===== src/rtl/demux_deser8_pkg.sv =====
// Shared constants and types for the serial-to-parallel demux deserializer.
package demux_deser8_pkg;

  localparam int DEF_WIDTH = 8;
  localparam int DEF_SEL_W = 3;

  // Output-side occupancy: nothing held, one word held, held word plus staged word.
  typedef enum logic [1:0] {
    EMPTY = 2'd0,
    HOLD  = 2'd1,
    FULL  = 2'd2
  } state_t;

endpackage


===== src/rtl/demux_deser8_if.sv =====
// Serial input / parallel output bundle for demux_deser8.
interface demux_deser8_if #(
  parameter int WIDTH = 8,
  parameter int SEL_W = 3
);
  logic             clr;
  logic             din;
  logic             din_valid;
  logic             din_ready;
  logic [WIDTH-1:0] out_data;
  logic             out_valid;
  logic             out_ready;
  logic [SEL_W-1:0] slot;

  // Bit source and word consumer side.
  modport master (
    output clr, din, din_valid, out_ready,
    input  din_ready, out_data, out_valid, slot
  );

  // Deserializer side.
  modport slave (
    input  clr, din, din_valid, out_ready,
    output din_ready, out_data, out_valid, slot
  );
endinterface


===== src/rtl/demux1to8_reg.sv =====
// Registered 1:WIDTH bit-steering demux: writes d into bit sel when we is high.
module demux1to8_reg #(
  parameter int WIDTH = 8,
  parameter int SEL_W = 3
) (
  input  logic             clk,
  input  logic             rst,
  input  logic             clr,
  input  logic             we,
  input  logic [SEL_W-1:0] sel,
  input  logic             d,
  output logic [WIDTH-1:0] q
);

  // Only the addressed bit changes; reset and clear zero the whole word.
  always_ff @(posedge clk) begin
    if (rst || clr) begin
      q <= '0;
    end else if (we) begin
      q[sel] <= d;
    end
  end

endmodule


===== src/rtl/demux_deser8.sv =====
// Serial bit stream to WIDTH-bit words, with one staging word behind the output.
module demux_deser8
  import demux_deser8_pkg::*;
#(
  parameter int WIDTH     = DEF_WIDTH,
  parameter int SEL_W     = DEF_SEL_W,
  parameter int MSB_FIRST = 1
) (
  input  logic              clk,
  input  logic              rst,
  demux_deser8_if.slave     bus
);

  state_t           state_q, state_d;
  logic [SEL_W-1:0] cnt;
  logic [SEL_W-1:0] sel;
  logic [WIDTH-1:0] asm_q;
  logic [WIDTH-1:0] word_next;
  logic [WIDTH-1:0] stage_q;
  logic [WIDTH-1:0] out_q;
  logic             accept;
  logic             complete;
  logic             load_out;
  logic             load_from_stage;
  logic             load_stage;

  // WIDTH is a power of two, so WIDTH-1-cnt is just the bitwise inverse of cnt.
  assign sel           = (MSB_FIRST != 0) ? ~cnt : cnt;
  assign bus.slot      = sel;
  assign bus.din_ready = (state_q != FULL);
  assign bus.out_valid = (state_q != EMPTY);
  assign bus.out_data  = out_q;
  assign accept        = bus.din_valid && bus.din_ready && !bus.clr;
  assign complete      = accept && (&cnt);

  demux1to8_reg #(
    .WIDTH (WIDTH),
    .SEL_W (SEL_W)
  ) u_asm (
    .clk (clk),
    .rst (rst),
    .clr (bus.clr),
    .we  (accept),
    .sel (sel),
    .d   (bus.din),
    .q   (asm_q)
  );

  // Completed word as it will look once the current bit lands.
  always_comb begin
    word_next      = asm_q;
    word_next[sel] = bus.din;
  end

  // Occupancy next-state and routing of completed/staged words to the output.
  always_comb begin
    state_d         = state_q;
    load_out        = 1'b0;
    load_from_stage = 1'b0;
    load_stage      = 1'b0;
    case (state_q)
      EMPTY: begin
        if (complete) begin
          state_d  = HOLD;
          load_out = 1'b1;
        end
      end
      HOLD: begin
        if (bus.out_ready) begin
          if (complete) load_out = 1'b1;
          else          state_d  = EMPTY;
        end else if (complete) begin
          state_d    = FULL;
          load_stage = 1'b1;
        end
      end
      FULL: begin
        if (bus.out_ready) begin
          state_d         = HOLD;
          load_from_stage = 1'b1;
        end
      end
      default: state_d = EMPTY;
    endcase
  end

  // State, slot counter, output and staging registers.
  always_ff @(posedge clk) begin
    if (rst) begin
      state_q <= EMPTY;
      cnt     <= '0;
      out_q   <= '0;
      stage_q <= '0;
    end else begin
      state_q <= state_d;
      if (load_out)             out_q <= word_next;
      else if (load_from_stage) out_q <= stage_q;
      if (load_stage) stage_q <= word_next;
      if (bus.clr)     cnt <= '0;
      else if (accept) cnt <= cnt + 1'b1;
    end
  end

endmodule


===== src/flat_wrapper.sv =====
// flat-port wrapper written by rule: the top's interface ports become plain ports
module demux_deser8_flat import demux_deser8_pkg::*;
#(
  parameter int WIDTH     = DEF_WIDTH,
  parameter int SEL_W     = DEF_SEL_W,
  parameter int MSB_FIRST = 1
)
  (clk, rst, bus_clr, bus_din, bus_din_valid, bus_out_ready, bus_din_ready, bus_out_data, bus_out_valid, bus_slot);
  demux_deser8_if #(.WIDTH(WIDTH), .SEL_W(SEL_W)) bus_i ();
  input  logic clk;
  input  logic rst;
  input wire logic [$bits(bus_i.clr)-1:0] bus_clr;
  input wire logic [$bits(bus_i.din)-1:0] bus_din;
  input wire logic [$bits(bus_i.din_valid)-1:0] bus_din_valid;
  input wire logic [$bits(bus_i.out_ready)-1:0] bus_out_ready;
  output wire logic [$bits(bus_i.din_ready)-1:0] bus_din_ready;
  output wire logic [$bits(bus_i.out_data)-1:0] bus_out_data;
  output wire logic [$bits(bus_i.out_valid)-1:0] bus_out_valid;
  output wire logic [$bits(bus_i.slot)-1:0] bus_slot;
  assign bus_i.clr = bus_clr;
  assign bus_i.din = bus_din;
  assign bus_i.din_valid = bus_din_valid;
  assign bus_i.out_ready = bus_out_ready;
  assign bus_din_ready = bus_i.din_ready;
  assign bus_out_data = bus_i.out_data;
  assign bus_out_valid = bus_i.out_valid;
  assign bus_slot = bus_i.slot;
  demux_deser8 #(.WIDTH(WIDTH), .SEL_W(SEL_W), .MSB_FIRST(MSB_FIRST)) u_core (.clk(clk), .rst(rst), .bus(bus_i));
endmodule

===== config.mk =====
export PLATFORM = asap7
export DESIGN_NAME = demux_deser8_flat
export DESIGN_NICKNAME = d
export VERILOG_FILES = /design/src/rtl/demux_deser8_pkg.sv /design/src/rtl/demux_deser8_if.sv /design/src/rtl/demux1to8_reg.sv /design/src/rtl/demux_deser8.sv /design/src/flat_wrapper.sv
export SDC_FILE = /design/constraint.sdc
export NUM_CORES = 1
export LEC_CHECK = 0
export BUFFER_PORTS_ARGS = -buffer_cell BUFx2_ASAP7_75t_R
export CORE_UTILIZATION = 35
export CORNER = BC
export CTS_BUF_LIST = BUFx8_ASAP7_75t_R BUFx16f_ASAP7_75t_R
export DETAILED_ROUTE_END_ITERATION = 10
export SLEW_MARGIN = 30
export SYNTH_ARGS = -nofsm -noshare
export SYNTH_HDL_FRONTEND = slang
export SYNTH_SLANG_ARGS = --single-unit

===== constraint.sdc =====
# times in ps, capacitances in fF
create_clock -name clk -period 181 [get_ports clk]
set_input_delay 18.1 -clock clk [delete_from_list [all_inputs] [get_ports clk]]
set_output_delay 18.1 -clock clk [all_outputs]
set_load 2 [all_outputs]

== After elaboration in Yosys (flattened, before gate mapping) ==
Cells that the tools add are included.
Storage, ports and cells
  flip-flop bits (word level): 29
  input bits: 6
  output and inout port bits: 13
  word-level logic and storage cells: 46
Operators by class
  $add $sub $neg: 1
  $lt $le $gt $ge: 2
  equal/unequal tests: 7
  multiplexer cells: 18
  bitwise logic cells: 1
  reduce and logical (&&, ||, !) cells: 12
Operator list (number)
  $mux 8: 2
  $mux 2: 5
  $bwmux 8: 1
  $mux 1: 7
  $pmux 2 s3: 1
  $logic_and 1x1->1: 4
  $lt 3x4->1 const B: 1
  $ne 2x2->1 const B: 2
  $reduce_and 4->1: 1
  $reduce_bool 2->1: 2
  $add 3x1->3 const B: 1
  $demux 1 s3: 1
  $ge 3x1->1 const B: 1
  $ne 3x2->1 const B: 1
  $ne 3x3->1 const B: 1
  $not 3->3: 1
  $reduce_and 3->1: 1
  $eq 2x1->1 const B: 1
  $eq 2x2->1 const B: 1
  $logic_not 2->1: 1
  $ne 2x1->1 const B: 1
  $pmux 1 s2: 1
  $reduce_or 2->1: 1
  $logic_not 1->1: 1
  $logic_or 1x1->1: 1

== Depth between registers and ports, before layout ==
Gate-level depths: netlist of run 1.
  depth in word-level cells: 8
  depth in mapped cells: 6
  depth with buffers taken out: 4

== Cells and area by module ==
From an unflattened synthesis of run 1, not the netlist that was laid out.
Unflattened totals
  cell total of the unflattened synthesis: 208
  area, all modules: 26.025 µm²
Modules (own cells, without submodules)
  demux_deser8: instances 1, cells an instance 157, area each 19.770 µm², sequential area each 6.124 µm²
  demux1to8_reg: instances 1, cells an instance 51, area each 6.255 µm², sequential area each 2.333 µm²

== Worst setup path after synthesis of run 1 ==
No wires, ideal clock.
  path kind: register -> register
  start: reg u_core.cnt[0]
  end: reg u_core.state_q[0]
  library setup time: 15.2 ps
  arrival: 164.7 ps
  data required time: 165.8 ps
  slack: 1.2 ps
  stages on the path, launching flop included: 6
  path buffers: 1
  period minus slack after synthesis: 179.8 ps
  path through: DFFHQNx1 -> NOR3x1 -> AND4x1 -> BUFx3 -> OA21x2 -> OA31x2
Between the ends
  cells in the longest elaborated chain, start to end: 4
  elaborated cells on any way between the ends: 6
  those cells by class: 3 x eq/ne; 3 x reduce/logical
RTL lines
  start: declaration: RTL line demux_deser8.sv:15  | logic [SEL_W-1:0] cnt;
  start signal: assignment: RTL line demux_deser8.sv:100  | else if (accept) cnt <= cnt + 1'b1;
  $reduce_and 3->1 *: RTL line demux_deser8.sv:34  | assign complete = accept && (&cnt);
  $logic_and 1x1->1 *: RTL line demux_deser8.sv:34
  $ne 3x3->1 (no line) (tied with other cells)
  $reduce_and 4->1 (no line) *
  end signal: assignment: RTL line demux_deser8.sv:95  | state_q <= state_d;
  end: declaration: RTL line demux_deser8.sv:14  | state_t state_q, state_d;
Mark *: on every way between the ends. The rest lies on a longest branch, timed or not.
A chain may end at the register's enable or synchronous reset.

== Final worst setup path of run 1 ==
  start: reg u_core.cnt[0]
  end: reg u_core.stage_q[2]
Between the ends
  cells in the longest elaborated chain, start to end: 6
  elaborated cells on any way between the ends: 12
  those cells by class: 2 x order compare; 6 x mux; 1 x bitwise; 3 x reduce/logical
RTL lines
  $not 3->3: RTL line demux_deser8.sv:28  | assign sel = (MSB_FIRST != 0) ? ~cnt : cnt;
  $lt 3x4->1 (not written as such) / $ge 3x1->1 (equally long branches): RTL line demux_deser8.sv:52  | word_next[sel] = bus.din;
  $logic_and 1x1->1 (not written as such): RTL line demux_deser8.sv:52
  $mux 1 (not written as such): RTL line demux_deser8.sv:52
  $demux 1 s3: RTL line demux_deser8.sv:52
  $bwmux 8: RTL line demux_deser8.sv:52
  end signal: assignment: RTL line demux_deser8.sv:98  | if (load_stage) stage_q <= word_next;
  end: declaration: RTL line demux_deser8.sv:19  | logic [WIDTH-1:0] stage_q;
Several ways; a longest one is shown, not always the timed one.

==> results of run 1 <==
[state kept, by name, summed over array words and instances, names as in the netlist]
name / cells
u_core.state_q: 2
u_core.bus.out_data: 8
u_core.stage_q: 8
u_core.cnt: 3
u_core.u_asm.q: 7
[final cells by class]
class / count / share of cell area
clock buffer: 3 / 0.0189
clock inverter: 1 / 0.00263
inverter: 26 / 0.0410
multi-input combinational: 115 / 0.475
sequential: 28 / 0.294
tap: 60 / 0.0631
timing repair buffer: 35 / 0.105
[power groups by stage]
stage          registers (mW)  clock network (mW)  logic, mW
2_1_floorplan           0.246                   0     0.0262
3_3_place_gp            0.246                   0     0.0340
3_5_place_dp            0.246                   0     0.0340
4_1_cts                 0.238               0.162     0.0341
5_1_grt                 0.238               0.167     0.0357
6_report                0.238               0.159     0.0340
[kinds of logic after synthesis]
logic type | count (synthesis)
buf+inv | 38
flops | 28
compound gates | 56
xor+xnor | 1
simple gates | 58
[layer usage]
| layer | track usage | part of all wire |
|---|---|---|
| M2 | 0.142 | 0.46 |
| M6 | 0 | 0 |
| M3 | 0.102 | 0.45 |
| M4 | 0.0206 | 0.077 |
| M5 | 0.00882 | 0.011 |
| M7 | 0 | 0 |
[final timing paths]
| path | to | slack, ps | cells past startpoint |
|---|---|---|---|
| setup / recovery | u_core.stage_q[2]$_SDFFE_PP0P_ | 10 | 5 |
| setup reg to reg | u_core.stage_q[2]$_SDFFE_PP0P_ | 10 | 5 |
| hold / removal | u_core.state_q[1]$_SDFFE_PP0P_ | 8 | 3 |
| hold reg to reg | u_core.stage_q[4]$_SDFFE_PP0P_ | 41 | 1 |
[synthesized netlist by cell type, drive strengths merged]
| cell type | count | area (µm²) |
|---|---|---|
| AND2 | 6 | 0.525 |
| AND3 | 3 | 0.262 |
| AND4 | 15 | 1.56 |
| AND5 | 2 | 0.233 |
| AO21 | 9 | 0.787 |
| AO211 | 4 | 0.933 |
| AO221 | 7 | 1.02 |
| AOI21 | 12 | 1.40 |
| AOI211 | 3 | 0.525 |
| BUF | 12 | 1.02 |
| DFFHQN | 28 | 8.16 |
| INV | 26 | 1.14 |
| NAND2 | 12 | 1.05 |
| NAND3 | 3 | 0.481 |
| NOR2 | 3 | 0.262 |
| NOR3 | 1 | 0.160 |
| OA21 | 3 | 0.306 |
| OA211 | 14 | 1.63 |
| OA31 | 1 | 0.219 |
| OAI21 | 3 | 0.350 |
| OR2 | 2 | 0.175 |
| OR3 | 9 | 0.889 |
| OR5 | 2 | 0.233 |
| XNOR2 | 1 | 0.160 |
[stage by stage]
step	cell area, µm²	instances	setup slack, ps	power (mW)	utilization
6_report	27.7	268	10.4	0.432	0.420
5_1_grt	27.7	268	5.35	0.441	0.420
4_1_cts	27.7	268	11.5	0.434	0.420
3_5_place_dp	27.1	264	6.88	0.280	0.411
3_3_place_gp	27.1	264	7.39	0.280	0.411
2_1_floorplan	23.5	181	1.17	0.272	-
[layout by cell type, fill, tap and decap left out, types with 6 or more instances in the layout]
master	instances
DFFHQNx1	28
AND4x1	13
BUFx3	15
INVx1	26
OA211x2	14
AO21x1	9
BUFx2	18
AO221x1	7
NAND2x1	12
AND2x2	6
AOI21x1	12
OR3x1	6
[worst reg2reg max path, stage delays in order, from the launching register on]
cell	delay, ps
DFFHQNx1	51
NOR3x1	24
AND4x1	32
BUFx3	22
AO21x1	17
OA211x2	19
==> flow_summary.json, run 1 <==
{
  "htree_levels": 1,
  "post-route-period-util": 0.943,
  "synth_xor_xnor_area_share": 0.00683,
  "drtPass1Iterations": 3,
  "critical_path_required_ps": 211,
  "crit_type": "reg -> reg",
  "relSlewSlack": 0.837,
  "syn-num-nets": 187,
  "top_level_ports": 19,
  "grt_pass1_wl_um": 739,
  "synth-compound-area-share": 0.305,
  "grt_usage": 0.0562,
  "critPathSlowestCell": "DFFHQNx1",
  "tightestPinTransition_ps": 52.2,
  "clock.fmax_mhz": 5860,
  "ir_worst_vdd_mv": 4.19,
  "crit_chain": "NOR3x1, AND4x1, BUFx3, AO21x1, OA211x2",
  "ctsHoldBuffers": 0,
  "avgSynthCellArea_um2": 0.130,
  "fp.dieW_um": 10.2,
  "ant_nets": 0,
  "core_area_um2": 66.0,
  "hold_path.class": "in -> reg",
  "cts-resized-gates": 0,
  "setup_viol": 0,
  "powerDensity_nw_per_um2": 15600,
  "cpPeakStageDelay_ps": 51,
  "clockPowerShare": 0.369,
  "timing.hold.ws_ps": 8.29,
  "final_max_slew_viol_count": 0,
  "std_cell_rows": 30,
  "combPwrFrac": 0.079,
  "swShare": 0.240,
  "dieHeight_um": 10.2,
  "port_buffers": 18,
  "syn2layout_area_growth_pct": 18.1,
  "worst_clock_skew_ps": 2.02,
  "p_int_mw": 0.328,
  "drive_gt1_frac": 0.361,
  "crit_path_start": "u_core.cnt[0]$_SDFFE_PP0P_",
  "crit_path_end_kind": "flop",
  "initial_core_util": 0.356,
  "final_hold_viol_count": 0,
  "clock_latency_ps": 36,
  "antenna_cells": 0,
  "clk_pin_slew_ps": 15,
  "cts_setup_buffers": 0,
  "leakage_nw": 18.2,
  "fin_nets": 215,
  "syn_inst": 181,
  "cts.sinks": 28,
  "wl_per_cell_um": 1.70,
  "hpwl_um": 345,
  "grt_pass1_vias": 1531,
  "fin_crit_ps": 171,
  "multi_input_area_um2": 13.2,
  "cp.buffers_inverters": 1,
  "vias_per_cell": 6.48,
  "synth.distinct_cells": 30,
  "synthSimpleGateAreaFrac": 0.248,
  "vias": 1736,
  "grt_max_degree": 17,
  "crit_path_start_kind": "flop",
  "routed_wl_um": 455,
  "yosysSeqAreaShare": 0.348,
  "synthesis.area_um2": 23.5,
  "ys_warn_count": 1,
  "fill_cells": 350,
  "drc": 0,
  "ff_latch_area_um2": 8.16,
  "wirelength_m2_um": 210,
  "wl_m3_um": 204,
  "hold_path.startpoint": "bus_out_ready",
  "numCtsBuffers": 3,
  "crit-reg2reg-launch": "u_core.cnt[0]$_SDFFE_PP0P_",
  "synthAdderAreaFrac": 0,
  "max-cap-violations": 0,
  "arrival_ps": 200,
  "synth_comb_area_leader": "compound AO/OA/AOI/OAI gates",
  "seqPwrFrac": 0.552,
  "run_status": "finished, final reports clean",
  "ys_ff_latch": 28,
  "tns_ps": 0,
  "max-clock-path-buffers": 2,
  "cp_max_fo": 10,
  "die_area_um2": 104,
  "cts_tree": "done",
  "p_sw_mw": 0.103,
  "place_congestion": 0.553,
  "rsz0062_at_grt": "no",
  "cts_root_buffer": "BUFx8",
  "path_delay_family": "simple AND/OR/NAND/NOR gates",
  "m4_length_um": 35,
  "gr-total-overflow": 0,
  "drtIter0Drc": 27
}
Note: power is estimated with default switching activity, not from simulation.
==> run 2: changes to the inputs <==
==> constraint.sdc (replaced) <==
# times in ps, capacitances in fF
create_clock -name clk -period 160 [get_ports clk]
set_input_delay 16 -clock clk [delete_from_list [all_inputs] [get_ports clk]]
set_output_delay 16 -clock clk [all_outputs]
set_load 2 [all_outputs]
==> run 2 against run 1 <==
- the run now ends with setup timing unresolved
- critical endpoint is now u_core.stage_q[1]$_SDFFE_PP0P_
- critical path depth did not move
- final cell count rose by 10%
- worst setup slack got worse by 17 ps
- register-to-register slack got worse by 17 ps
- wire length rose by 6.4%
- utilization rose by 5.3 points
- global-route usage rose by 0.097 points
==> flow_summary.json, run 2 (same netlist as run 1, synthesis figures left out) <==
{
  "wl_m3_um": 220,
  "final_hold_viol_count": 0,
  "leakage_nw": 23.0,
  "grt_pass1_vias": 1568,
  "crit_type": "reg -> reg",
  "max-clock-path-buffers": 2,
  "std_cell_rows": 30,
  "initial_core_util": 0.356,
  "die_area_um2": 104,
  "m3_usage": 0.104,
  "grt_use_m4": 0.0210,
  "seqPwrFrac": 0.543,
  "grt_use_m2": 0.141,
  "powerDensity_nw_per_um2": 15900,
  "max-cap-violations": 0,
  "fin_nets": 243,
  "ff2ff_path_depth": 5,
  "wirelength_m2_um": 218,
  "clockPowerShare": 0.363,
  "hpwl_um": 365,
  "clk_pin_slew_ps": 16,
  "crit_path_end_kind": "flop",
  "wl_per_cell_um": 1.64,
  "vias_per_cell": 6.09,
  "run_status": "finished with violations",
  "hold_path.class": "in -> reg",
  "tightestPinTransition_ps": 45.5,
  "drc": 0,
  "relSlewSlack": 0.858,
  "syn2layout_area_growth_pct": 32.9,
  "hold_path_depth": 3,
  "ant_nets": 0,
  "numCtsBuffers": 3,
  "cts_root_buffer": "BUFx8",
  "cts_tree": "done",
  "layout_commonest_cell": "BUFx3",
  "top_usage_layer": "M2",
  "top_level_ports": 19,
  "rrSetupSlack_ps": -7,
  "m4_length_um": 35,
  "htree_levels": 1,
  "rr_endpoint": "u_core.stage_q[1]$_SDFFE_PP0P_",
  "fp.dieW_um": 10.2,
  "place_congestion": 0.541,
  "port_buffers": 18,
  "cp_max_fo": 5,
  "core_area_um2": 66.0,
  "dpl.cell_count": 282,
  "layout.cells.non_filler": 296,
  "hold_path.startpoint": "rst",
  "post-route-period-util": 1.04,
  "vias": 1802,
  "combPwrFrac": 0.094,
  "fin_crit_ps": 167,
  "holdPathEnd": "u_core.bus.out_data[1]$_SDFFE_PP0P_",
  "arrival_ps": 196,
  "setup_slack_ps": -6.72,
  "drtPass1Iterations": 3,
  "dieHeight_um": 10.2,
  "worst_clock_skew_ps": 2.24,
  "antenna_cells": 0,
  "violations": "setup timing",
  "grt_pass1_wl_um": 735,
  "drtIter0Drc": 33,
  "final_max_slew_viol_count": 0,
  "clock.fmax_mhz": 6000,
  "routed_wl_um": 484,
  "tns_ps": -38.2,
  "crit-reg2reg-launch": "u_core.cnt[0]$_SDFFE_PP0P_",
  "gr-total-overflow": 0,
  "critical_path_required_ps": 190,
  "drive_gt1_frac": 0.483,
  "clock_latency_ps": 37,
  "setup_viol": 7,
  "final_cell_mix": "BUFx3, INVx1, DFFHQNx1, BUFx2, OA211x2",
  "swShare": 0.240,
  "crit_path_start_kind": "flop",
  "p_int_mw": 0.377,
  "ir_worst_vdd_mv": 4.60,
  "grt_max_degree": 17,
  "p_sw_mw": 0.119,
  "grt_usage": 0.0571,
  "cts.sinks": 28,
  "rsz0062_at_grt": "yes"
}
## run 2: cell types whose count changed in the layout (fill, tap and decap cells not counted), moves of 2 or more
cell      before  now
BUFx3         15   34
DFFHQNx2       0    4
BUFx4f         0    2
DFFHQNx1      28   24
AND5x2         0    2
AND5x1         2    0
BUFx6f         2    9
## run 2: metal layers
metal / share of wire / up-vias
M1: - / 764
M3: 0.45 / 71
M7: 0 / -
M4: 0.072 / 13
M6: 0 / 0
M5: 0.019 / 0
M2: 0.45 / 954
## run 2: worst max-delay path by stage
stage / from / to / slack, ps / depth (start not counted)
finish: u_core.cnt[0]$_SDFFE_PP0P_ / u_core.stage_q[1]$_SDFFE_PP0P_ / -7 / 5
floorplan: u_core.cnt[0]$_SDFFE_PP0P_ / u_core.stage_q[1]$_SDFFE_PP0P_ / -12 / 5
global placement: u_core.state_q[0]$_SDFFE_PP0P_ / u_core.bus.out_data[2]$_SDFFE_PP0P_ / -5 / 4
detailed placement: u_core.state_q[0]$_SDFFE_PP0P_ / u_core.bus.out_data[5]$_SDFFE_PP0P_ / -6 / 4
CTS: u_core.cnt[2]$_SDFFE_PP0P_ / u_core.stage_q[7]$_SDFFE_PP0P_ / -2 / 5
global route: u_core.cnt[0]$_SDFFE_PP0P_ / u_core.stage_q[2]$_SDFFE_PP0P_ / -7 / 5
## run 2: power by group through the flow
| stage | Combinational (mW) | Clock (mW) | Sequential [mW] |
|---|---|---|---|
| final | 0.0467 | 0.180 | 0.269 |
| after global routing | 0.0486 | 0.189 | 0.269 |
| after CTS | 0.0448 | 0.183 | 0.270 |
| after detailed placement | 0.0444 | 0 | 0.279 |
| after global placement | 0.0443 | 0 | 0.279 |
| after floorplan | 0.0296 | 0 | 0.279 |
## run 2: timing repair
action / CTS / global route
gates cloned: 0 / 0
pin swaps: 2 / 6
setup endpoints to repair: 9 / 20
gates resized for setup: 6 / 8
setup buffers: 1 / 9
hold buffers: 0 / 0
## run 2: metrics by stage
stage / setup WS, ps / utilization / cell area [µm²] / power (mW) / hold slack, ps
after CTS: -1.90 / 0.452 / 29.9 / 0.498 / 7.03
after floorplan: -12.3 / - / 23.6 / 0.308 / 30.2
after global placement: -5.18 / 0.437 / 28.9 / 0.323 / 39.6
after detailed placement: -5.68 / 0.437 / 28.9 / 0.323 / 39.6
final: -6.72 / 0.473 / 31.2 / 0.496 / 7.02
after global routing: -7.38 / 0.473 / 31.2 / 0.507 / 8.05
## run 2: critical path, stage by stage (launching register included)
cell	delay, ps
DFFHQNx2	49
NOR3x1	19
AND4x2	38
BUFx3	19
AO21x1	14
OA211x2	19
## run 2: cell type report
cell class              instances  area [µm²]
well taps                      60        1.75
inverters                      26        1.15
repair buffers                 63        5.83
flip-flops and latches         28        8.22
fillers                       336        34.8
multi-input cells             115        13.7
clock buffers                   3       0.525
clock inverters                 1      0.0729
==> run 3: changes to the inputs <==
--- a/config.mk
+++ b/config.mk
@@ -10,7 +10,10 @@
 export CORNER = BC
 export CTS_BUF_LIST = BUFx8_ASAP7_75t_R BUFx16f_ASAP7_75t_R
 export DETAILED_ROUTE_END_ITERATION = 10
+export MAX_ROUTING_LAYER = M5
 export SLEW_MARGIN = 30
 export SYNTH_ARGS = -nofsm -noshare
 export SYNTH_HDL_FRONTEND = slang
+export SYNTH_HIERARCHICAL = 1
+export SYNTH_MINIMUM_KEEP_SIZE = 0
 export SYNTH_SLANG_ARGS = --single-unit
==> run 3 against run 2 <==
- hold slack worse by 1.2 ps
- critical path depth unchanged
- wire length grew 7.4%
- critical endpoint is now u_core/stage_q[1]$_SDFFE_PP0P_
- the run still ends with setup timing unresolved
- clock power hardly changed
- largest cell class unchanged
- flip-flop and latch count did not move
- combinational power is essentially flat
- clock skew is 0.16 ps lower
- register-to-register slack improved by 6 ps
- highest routed layer unchanged
- worst setup slack better by 6.2 ps
- synthesized cell count grew 12%
- die area up 6.4%
- final cell count grew 9.1%
==> flow_summary.json, run 3 <==
{
  "finish.utilization": 0.466,
  "die_area_um2": 111,
  "cts.sinks": 28,
  "final_cell_area_um2": 33.1,
  "core_area_um2": 71.0,
  "htree_levels": 1,
  "max-cap-violations": 0,
  "crit_path_start_kind": "flop",
  "rrSetupSlack_ps": -0.5,
  "final_hold_viol_count": 0,
  "path_delay_family": "flip-flops",
  "crit_type": "reg -> reg",
  "rsz0062_at_grt": "yes",
  "syn2layout_area_growth_pct": 30.3,
  "violations": "setup timing",
  "std_cell_rows": 31,
  "setup_slack_ps": -0.474,
  "fin_nets": 268,
  "leakage_nw": 24.6,
  "antenna_cells": 0,
  "ys_warn_count": 34,
  "clock.fmax_mhz": 6230,
  "drc": 0,
  "worst_clock_skew_ps": 2.07,
  "cp.buffers_inverters": 1,
  "final_max_slew_viol_count": 0,
  "cts_root_buffer": "BUFx8",
  "ir_worst_vdd_mv": 4.81,
  "holdPathEnd": "u_core/cnt[1]$_SDFFE_PP0P_",
  "port_buffers": 18,
  "numCtsBuffers": 3,
  "arrival_ps": 189,
  "place_area_um2": 31.1,
  "gr-total-overflow": 0,
  "synthesis.area_um2": 25.4,
  "post-route-period-util": 1.00,
  "clock_latency_ps": 36,
  "cpPeakStageDelay_ps": 53,
  "relSlewSlack": 0.882,
  "ant_nets": 0,
  "hpwl_um": 410,
  "fp.dieW_um": 10.5,
  "seqPwrFrac": 0.543,
  "vias_per_cell": 6.31,
  "clockPowerShare": 0.362,
  "hold_path.startpoint": "rst",
  "syn_inst": 203,
  "top_level_ports": 19,
  "layout_commonest_cell": "BUFx3",
  "ff2ff_path_depth": 5,
  "fin_crit_ps": 160,
  "ctsHoldBuffers": 0,
  "dieHeight_um": 10.5,
  "setup_viol": 3,
  "initial_core_util": 0.358,
  "max-clock-path-buffers": 2,
  "avgSynthCellArea_um2": 0.125,
  "drive_gt1_frac": 0.460,
  "grt_pass1_wl_um": 872,
  "fill_cells": 391,
  "hold_path_depth": 3,
  "vias": 2039,
  "tightestPinTransition_ps": 37.8,
  "critPathSlowestCell": "DFFHQNx2",
  "combPwrFrac": 0.095,
  "total_power_mw": 0.489,
  "grt_usage": 0.0777,
  "clk_pin_slew_ps": 15,
  "critical_path_required_ps": 188,
  "routed_wl_um": 520,
  "hold_path.class": "in -> reg",
  "rr_endpoint": "u_core/stage_q[1]$_SDFFE_PP0P_",
  "p_int_mw": 0.373,
  "crit_chain": "NOR3x2, AND4x2, BUFx6f, AO21x1, OA211x2",
  "drtIter0Drc": 30,
  "run_status": "finished with violations",
  "cts_tree": "done",
  "syn-num-nets": 209,
  "p_sw_mw": 0.116,
  "crit-reg2reg-launch": "u_core/cnt[2]$_SDFFE_PP0P_",
  "wl_per_cell_um": 1.61,
  "crit_path_end_kind": "flop",
  "grt_pass1_vias": 1961,
  "grt_max_degree": 17,
  "cp_max_fo": 9,
  "swShare": 0.237,
  "drtPass1Iterations": 4,
  "powerDensity_nw_per_um2": 14800,
  "place_congestion": 0.541,
  "final_cell_mix": "BUFx3, INVx1, DFFHQNx1, BUFx2"
}
[run 3: power by group through the flow]
stage                     clock [mW]  sequential [mW]  combinational, mW
after floorplan                    0            0.275             0.0260
after global placement             0            0.275             0.0430
after detailed placement           0            0.275             0.0433
after CTS                      0.180            0.266             0.0456
after global routing           0.187            0.265             0.0486
final                          0.177            0.266             0.0465
[run 3: layout make-up]
type	count	area, µm²	area share
clock buffer	3	0.525	0.0159
inverter	36	1.72	0.0520
sequential	28	8.21	0.248
timing repair buffer	67	6.30	0.190
multi-input combinational	126	14.4	0.437
tap	62	1.81	0.0547
clock inverter	1	0.0729	0.00220
[run 3: worst register-to-register path, stage by stage (launching register included)]
cell and delay (ps):
DFFHQNx2 53, NOR3x2 13, AND4x2 35, BUFx6f 19, AO21x1 15, OA211x2 19
[run 3: per-layer routing]
metal | global-route usage | routed length, µm | up-vias
M4 | 0.00882 | 19 | 11
M2 | 0.136 | 226 | 1132
M1 | - | - | 840
M6 | - | 0 | 0
M7 | - | 0 | -
M3 | 0.125 | 261 | 56
M5 | 0.0180 | 13 | 0
[run 3: timing repair]
action / in CTS / in global routing
cloned: 0 / 0
endpoints found under the setup margin: 12 / 24
endpoints found under the hold margin: 0 / 0
resized for setup: 3 / 13
setup buffers: 5 / 5
pin swaps: 3 / 4
[run 3: worst max-delay path by stage]
stage	from	to	cells past startpoint
after global routing	u_core/cnt[2]$_SDFFE_PP0P_	u_core/stage_q[2]$_SDFFE_PP0P_	5
after detailed placement	u_core/cnt[0]$_SDFFE_PP0P_	u_core/stage_q[2]$_SDFFE_PP0P_	5
after floorplan	u_core/cnt[1]$_SDFFE_PP0P_	u_core/state_q[0]$_SDFFE_PP0P_	5
after CTS	u_core/state_q[0]$_SDFFE_PP0P_	u_core/cnt[0]$_SDFFE_PP0P_	6
after global placement	u_core/cnt[1]$_SDFFE_PP0P_	u_core/bus.out_data[5]$_SDFFE_PP0P_	5
final	u_core/cnt[2]$_SDFFE_PP0P_	u_core/stage_q[1]$_SDFFE_PP0P_	5
[run 3: through the flow]
| step | hold WS [ps] | worst slack, ps | setup TNS (ps) | cells |
|---|---|---|---|---|
| floorplan | 24.6 | -19.7 | -254 | 203 |
| global placement | 39.7 | -7.18 | -57.7 | 310 |
| detailed placement | 40.4 | -8.21 | -67.1 | 310 |
| CTS | 5.61 | -0.0642 | -0.0642 | 319 |
| global route | 6.80 | -4.83 | -62.5 | 323 |
| finish | 5.83 | -0.474 | -0.734 | 323 |
